`config.mk`:
```
export PLATFORM = asap7
export DESIGN_NAME = fetch_sequencer
export DESIGN_NICKNAME = d
export VERILOG_FILES = /design/src/rtl/fetch_sequencer.sv
export SDC_FILE = /design/constraint.sdc
export NUM_CORES = 1
export LEC_CHECK = 0
export ABC_AREA = 0
export BUFFER_PORTS_ARGS = -buffer_cell BUFx2_ASAP7_75t_R
export CAP_MARGIN = 25
export CORE_MARGIN = 1
export CORE_UTILIZATION = 25
export CORNER = WC
export CTS_CLUSTER_DIAMETER = 8
export CTS_CLUSTER_SIZE = 25
export DETAILED_ROUTE_END_ITERATION = 6
export PLACE_DENSITY = 0.47
export RECOVER_POWER = 25
export SYNTH_ARGS = -nofsm -noshare
export SYNTH_HDL_FRONTEND = slang
export SYNTH_SLANG_ARGS = --single-unit
```
`constraint.sdc`:
```
# times in ps, capacitances in fF
create_clock -name clk -period 510 [get_ports clk]
set_clock_uncertainty 20 [all_clocks]
set_input_delay 51 -clock clk [delete_from_list [all_inputs] [get_ports clk]]
set_output_delay 51 -clock clk [all_outputs]
set_load 0.5 [all_outputs]
```
`src/rtl/fetch_sequencer.sv`:
```
// Instruction-fetch sequencer: owns the PC, issues word reads to a synchronous
// ROM with one cycle of read latency, and offers each fetched word to decode
// over a valid/ready handshake. Execute can redirect the PC at any time, and
// fetch parks in HALT once the PC leaves the populated part of the ROM.
module fetch_sequencer #(
    parameter int               PC_W      = 32,
    parameter int               ROM_DEPTH = 16,
    parameter logic [PC_W-1:0]  RESET_PC  = '0
) (
    input  logic            clk,
    input  logic            rst_n,
    input  logic            en,
    output logic [PC_W-1:0] rom_index,
    input  logic [31:0]     rom_data,
    output logic [31:0]     instr,
    output logic [PC_W-1:0] instr_pc,
    output logic            instr_valid,
    input  logic            instr_ready,
    input  logic            redirect_valid,
    input  logic [PC_W-1:0] redirect_pc,
    output logic            halted,
    output logic [15:0]     fetch_cnt
);

    // IDLE: parked, REQ: address presented, WAIT: ROM data arriving,
    // HOLD: word offered to decode, HALT: PC outside the ROM.
    typedef enum logic [2:0] {
        IDLE = 3'd0,
        REQ  = 3'd1,
        WAIT = 3'd2,
        HOLD = 3'd3,
        HALT = 3'd4
    } state_t;

    localparam logic [PC_W-1:0] DEPTH_PC = PC_W'(ROM_DEPTH);
    localparam logic [PC_W-1:0] PC_ONE   = PC_W'(1);

    state_t          state;
    logic [PC_W-1:0] pc;
    logic            transfer;
    logic            pc_outside;
    logic            redirect_outside;

    // The ROM address always follows the PC; the ROM itself registers it.
    assign rom_index        = pc;
    assign transfer         = instr_valid & instr_ready;
    assign pc_outside       = (pc >= DEPTH_PC);
    assign redirect_outside = (redirect_pc >= DEPTH_PC);

    // Sequencer state, PC and all registered outputs.
    always_ff @(posedge clk or negedge rst_n) begin
        if (!rst_n) begin
            state       <= IDLE;
            pc          <= RESET_PC;
            instr       <= '0;
            instr_pc    <= '0;
            instr_valid <= 1'b0;
            fetch_cnt   <= '0;
            halted      <= 1'b0;
        end else begin
            // A handshake completing in HOLD always counts, even when a
            // redirect lands in the same cycle.
            if (state == HOLD && transfer && fetch_cnt != 16'hFFFF) begin
                fetch_cnt <= fetch_cnt + 16'd1;
            end

            if (redirect_valid) begin
                // Redirect wins over everything; a word still in the ROM
                // pipeline is simply never captured.
                pc          <= redirect_pc;
                instr_valid <= 1'b0;
                if (redirect_outside) begin
                    state  <= HALT;
                    halted <= 1'b1;
                end else begin
                    state  <= en ? REQ : IDLE;
                    halted <= 1'b0;
                end
            end else begin
                case (state)
                    IDLE: begin
                        if (en) begin
                            if (pc_outside) begin
                                state  <= HALT;
                                halted <= 1'b1;
                            end else begin
                                state  <= REQ;
                            end
                        end
                    end
                    REQ: begin
                        // ROM samples rom_index at this edge.
                        state <= WAIT;
                    end
                    WAIT: begin
                        instr       <= rom_data;
                        instr_pc    <= pc;
                        instr_valid <= 1'b1;
                        pc          <= pc + PC_ONE;
                        state       <= HOLD;
                    end
                    HOLD: begin
                        // instr/instr_pc are untouched until decode takes them.
                        if (transfer) begin
                            instr_valid <= 1'b0;
                            if (pc_outside) begin
                                state  <= HALT;
                                halted <= 1'b1;
                            end else if (en) begin
                                state  <= REQ;
                            end else begin
                                state  <= IDLE;
                            end
                        end
                    end
                    HALT: begin
                        instr_valid <= 1'b0;
                        halted      <= 1'b1;
                    end
                    default: begin
                        state       <= IDLE;
                        instr_valid <= 1'b0;
                        halted      <= 1'b0;
                    end
                endcase
            end
        end
    end

endmodule

```
==> out/results.tsv, run 1 <==
metric	value	unit
H-tree depth	4	
Sw Share	29.4	%
Clk pwr share	25.9	%
Ys Warns	1	
Syn Area/Cell	0.141	um2
Power Dens Cells	7070	nW/um2
post-route clock period utilization	97.6	%
dpl ws	27.0	ps
Synth async-reset ratio	100	%
RSZ-0062 raised after global routing	no	
initial DRC count	135	
Post-synth top flop	DFFASRHQNx1	
Max Buffers Root-to-Sink	2	
Port Buffer Count	182	
peak supply drop	1770	uV
global route total overflow	0	
max_slew headroom	-51.2	%
Arr. time, crit path	569	ps
register area	44.4	um2
Int Pwr	0.000662	W
Die H	21.0	um
top-area cell type share of the netlist area	48.9	%
cell row count	70	
CTS tree	built	
Die X	21.0	um
Tmin final	498	ps
main combinational cell family by area after synthesis	simple AND/OR/NAND/NOR gates	
power share of the combinational group	39.5	%
synthesized flop and latch total	117	
multi-input logic area	38.5	um2
Mapped Cells	644	
TritonCTS Buffers	17	
clock-pin slew on the worst setup and hold paths	24	ps
simple-gate portion of the synthesized area	21.3	%
failing checks	max-slew violations	
Final Hold Fails	0	
critical path peak fanout	4	
final setup TNS	0	ps
Crit path required time	581	ps
Nets	1228	
DR WL/cell	1.97	um
Area contributors post-synth	DFFASRHQNx1 (49%), AO21x1 (6.0%), INVx1 (5.7%), AND2x2 (5.3%), XNOR2x2 (4.6%)	
Post-Synthesis Cell Area	90.6	um2
fill count	1849	
Boundary Pins	183	
drt first pass iters	4	
FMAX	2010	MHz
Antenna diodes	0	
initial core utilization	25.2	%
Final Wtd Congestion	0.561	
GR Util M4	2.77	%
core area	359	um2
Fin Hold WS	7.71	ps
Layout Cell Area excl Fill	133	um2
DRC	0	
GRT Max-Usage Layer	M2	
worst skew pair latency	125	ps
XOR/XNOR Fraction of Synth Area	5.18	%
share of layout cells above drive strength 1	50.9	%
Finish-stage setup viols	0	
sequential share of power	34.6	%
Setup Crit Path Kind	register to register	
DRT Wirelength	2.59	mm
Vias per Instance	6.05	
area fraction in compound gates after synthesis	15.9	%
area grow syn2layout	46.7	%
die area	443	um2
Max Slew Vio Count	71	
GRT Util Overall	7.23	%
Cell Area, Placed	115	um2
Worst-Margin Slew	484	ps
Distinct cells, synth	33	
DPL Wire Length	1.90	mm
# clock sinks	117	
register area share after synthesis	48.9	%
largest area contributor in the netlist	DFFASRHQNx1	
status	finished with violations	
Routed Antenna Nets	0	
synthesized-area fraction occupied by adder cells	0	%
Min-Delay Path Class	primary input to register	
worst setup margin	12.2	ps
first-pass GRT wire length	3.96	mm
largest net degree at the start of global routing	71	
Max Cap Viol	0	
GR Layer Usage M2	17.0	%
vias in the first global route	7444	
Static Leak	1280	nW
startpoint types	register	
M3 usage	13.7	%
Critical Path End Type	register	
vias	7940	
clock root buffer	BUFx4	
switching power	0.000277	W
power by group through the flow:
stage / combinational, W / sequential (W) / clock, W
5_1_grt: 0.000395 / 0.000329 / 0.000257
3_3_place_gp: 0.000326 / 0.000328 / 0
6_report: 0.000372 / 0.000325 / 0.000243
4_1_cts: 0.000375 / 0.000325 / 0.000249
2_1_floorplan: 0.000212 / 0.000328 / 0
3_5_place_dp: 0.000327 / 0.000329 / 0
through the flow:
step	std cells	power (W)	util, %
finish	1312	0.000940	37.0
global route	1312	0.000981	37.0
CTS	1310	0.000949	37.0
detailed placement	1100	0.000656	31.9
global placement	1100	0.000654	31.9
floorplan	760	0.000539	-
layout by cell type (no fill, tap or decap), types with 13 or more instances in the layout:
cell and count:
TIEHIx1 117, BUFx10 21, INVx1 117, DFFASRHQNx1 117, XNOR2x2 26, BUFx2 410, OR3x1 16, NOR2x1 17
NAND2x1 38, OA21x2 39, OR4x1 40, AO21x1 62, OR5x1 13, AND2x2 55
logic make-up (layout without fill, tap and decap cells):
kind of cell / count (synthesis) / count (layout)
simple gates: 206 / 206
buf+inv: 153 / 565
compound gates: 138 / 138
flops: 117 / 117
xor+xnor: 29 / 29
other cells: 1 / 117
synthesized netlist by cell type, types with 3 or more instances:
| cell type | instances |
|---|---|
| INVx1 | 118 |
| DFFASRHQNx1 | 117 |
| AO21x1 | 62 |
| AND2x2 | 55 |
| OR4x1 | 40 |
| OA21x2 | 39 |
| NAND2x1 | 38 |
| BUFx2 | 31 |
| XNOR2x2 | 26 |
| OR3x1 | 18 |
| NOR2x1 | 17 |
| OR5x1 | 13 |
| OAI21x1 | 12 |
| OR2x2 | 11 |
| OA211x2 | 9 |
| AND4x1 | 5 |
| AND3x1 | 4 |
| AO32x1 | 4 |
| AO221x1 | 3 |
| XNOR2x1 | 3 |
metal layers:
layer,vias up,wire length [um]
M1,3030,-
M4,91,271
M3,483,1170
M7,-,0
M5,0,86
M6,0,0
M2,4336,1060
registers in the layout (all words and copies together) (netlist names):
register and flops:
instr_pc 32, instr_valid 1, fetch_cnt 16, rom_index 32
state 3, instr 32, halted 1
final timing paths:
path                                             end                       from  depth (start not counted)  slack, ps
hold / removal             rom_index[24]$_DFFE_PN0P_             redirect_valid                          3          8
hold reg to reg            fetch_cnt[15]$_DFFE_PN0P_  fetch_cnt[14]$_DFFE_PN0P_                          1         70
setup / recovery           rom_index[31]$_DFFE_PN0P_  rom_index[22]$_DFFE_PN0P_                          6         12
setup reg to reg           rom_index[31]$_DFFE_PN0P_  rom_index[22]$_DFFE_PN0P_                          6         12
max in group asynchronous   rom_index[6]$_DFFE_PN0P_                      rst_n                          5        230
min in group asynchronous  fetch_cnt[14]$_DFFE_PN0P_                      rst_n                          5         36
what timing repair did:
item	CTS	global route
hold endpoints to repair	137	1
setup endpoints to repair	0	5
setup buffers	0	1
hold buffers	178	1
area by class of cell:
class,count,share of cell area (%)
clock buffers,23,3.36
clock inverters,9,0.570
inverters,119,3.94
multi-input cells,373,28.9
flip-flops and latches,117,33.4
well taps,140,3.07
tie cells,117,3.85
repair buffers,414,22.9
critical path, stage by stage (launching register included):
cell         delay, ps
DFFASRHQNx1        104
OR5x1               95
OR5x1               93
OR4x1               74
XNOR2x1             22
AO21x1              30
BUFx2               25
Note: power is estimated with default switching activity, not from simulation.
==> inputs of run 2 (changes only) <==
==> constraint.sdc (replaced) <==
# times in ps, capacitances in fF
create_clock -name clk -period 510 [get_ports clk]
set_clock_uncertainty 20 [all_clocks]
set_input_delay 76.5 -clock clk [delete_from_list [all_inputs] [get_ports clk]]
set_output_delay 76.5 -clock clk [all_outputs]
set_load 0.5 [all_outputs]
==> run 2 against run 1 <==
  * The flow still finishes with violations (max-slew violations)
  * Worst hold slack improved by 4.8 ps
  * Clock-buffer cell count up 7
  * First-iteration DRC count grew 8.9%
  * Global-route usage is 0.054 points lower
  * Critical endpoint is now rom_index[28]$_DFFE_PN0P_
==> out/results.tsv, run 2 (synthesis gave the netlist of run 1 again) <==
metric	value	unit
CTS tree	built	
max_slew headroom	-4.62	%
Nets	1157	
Fin Hold WS	12.5	ps
final setup TNS	0	ps
Vias per Instance	6.21	
Die H	21.0	um
Crit path required time	581	ps
# clock sinks	117	
multi-input logic area	38.4	um2
DRT Wirelength	2.58	mm
Tmin final	489	ps
TritonCTS Buffers	17	
initial DRC count	147	
fill count	1841	
RSZ-0062 raised after global routing	no	
clock-pin slew on the worst setup and hold paths	21	ps
DPL Wire Length	1.91	mm
Power Dens Cells	7130	nW/um2
Boundary Pins	183	
drt first pass iters	2	
most frequent cells in the layout	BUFx2 (340), INVx1 (117), DFFASRHQNx1 (117), TIEHIx1 (117), AO21x1 (62)	
cell row count	70	
critical path peak fanout	9	
clock root buffer	BUFx4	
area grow syn2layout	41.2	%
Final Hold Fails	0	
Setup Crit Path Kind	register to register	
GRT Util Overall	7.18	%
core area	359	um2
failing checks	max-slew violations	
FMAX	2050	MHz
first-pass GRT wire length	3.92	mm
register area	44.4	um2
vias	7693	
Port Buffer Count	182	
Finish-stage setup viols	0	
peak supply drop	1960	uV
global route total overflow	0	
worst skew pair latency	124	ps
Static Leak	1200	nW
Worst-Margin Slew	335	ps
Min-Delay Path Class	primary input to register	
startpoint types	register	
Final Wtd Congestion	0.548	
Antenna diodes	0	
share of layout cells above drive strength 1	47.4	%
post-route clock period utilization	95.9	%
status	finished with violations	
DRC	0	
Die X	21.0	um
largest net degree at the start of global routing	49	
die area	443	um2
Max Buffers Root-to-Sink	2	
Critical Path End Type	register	
most common cell after layout, fill and taps aside	BUFx2	
Max Cap Viol	0	
Routed Antenna Nets	0	
Max Slew Vio Count	49	
initial core utilization	25.2	%
vias in the first global route	7138	
DR WL/cell	2.08	um
H-tree depth	4	
Final Core Density	35.6	%
Arr. time, crit path	560	ps
run 2: area by class of cell:
cell class / instances / share of cell area, %
inverters: 119 / 4.09
clock buffers: 30 / 4.21
multi-input cells: 373 / 30.0
repair buffers: 343 / 19.8
tie cells: 117 / 4.00
well taps: 140 / 3.19
flip-flops and latches: 117 / 34.7
run 2: stage by stage:
stage / worst slack [ps] / std cells / instance area [um2] / power, W
4_1_cts: 22.3 / 1237 / 128 / 0.000922
2_1_floorplan: 9.63 / 760 / 95.7 / 0.000539
5_1_grt: 8.33 / 1239 / 128 / 0.000953
3_3_place_gp: 28.9 / 1099 / 115 / 0.000654
6_report: 21.1 / 1239 / 128 / 0.000912
3_5_place_dp: 28.1 / 1099 / 115 / 0.000655
run 2: layer usage:
metal / GRT usage (%) / wire [um] / up-vias
M1: - / - / 2885
M2: 17.0 / 1070 / 4305
M3: 13.4 / 1170 / 414
M4: 2.85 / 263 / 89
M5: 2.07 / 87 / 0
M6: 0 / 0 / 0
M7: 0 / 0 / -
run 2: final timing paths:
kind,startpoint,end,slack [ps],cells after the start
worst max-delay path,rom_index[9]$_DFFE_PN0P_,rom_index[28]$_DFFE_PN0P_,21,5
worst min-delay path,redirect_pc[0],rom_index[0]$_DFFE_PN0P_,12,4
worst max register to register,rom_index[9]$_DFFE_PN0P_,rom_index[28]$_DFFE_PN0P_,21,5
worst min register to register,fetch_cnt[14]$_DFFE_PN0P_,fetch_cnt[15]$_DFFE_PN0P_,74,1
max in group asynchronous,rst_n,fetch_cnt[4]$_DFFE_PN0P_,297,4
min in group asynchronous,rst_n,rom_index[19]$_DFFE_PN0P_,64,4
run 2: worst max-delay path, stage by stage (launching register included):
cell	delay (ps)
DFFASRHQNx1	107
OR4x1	80
OR3x1	86
OR5x1	87
XNOR2x2	49
AO21x1	27
run 2: power breakdown:
part,leakage [nW],internal (W),switching (W),total (W)
clock network,108,0.000166,0.0000845,0.000251
registers,283,0.000290,0.0000350,0.000326
logic,813,0.000197,0.000138,0.000335
total,1200,0.000653,0.000257,0.000912
run 2: timing repair:
item	CTS	global route
hold buffers	108	2
hold endpoints to repair	114	2
setup buffers	0	0
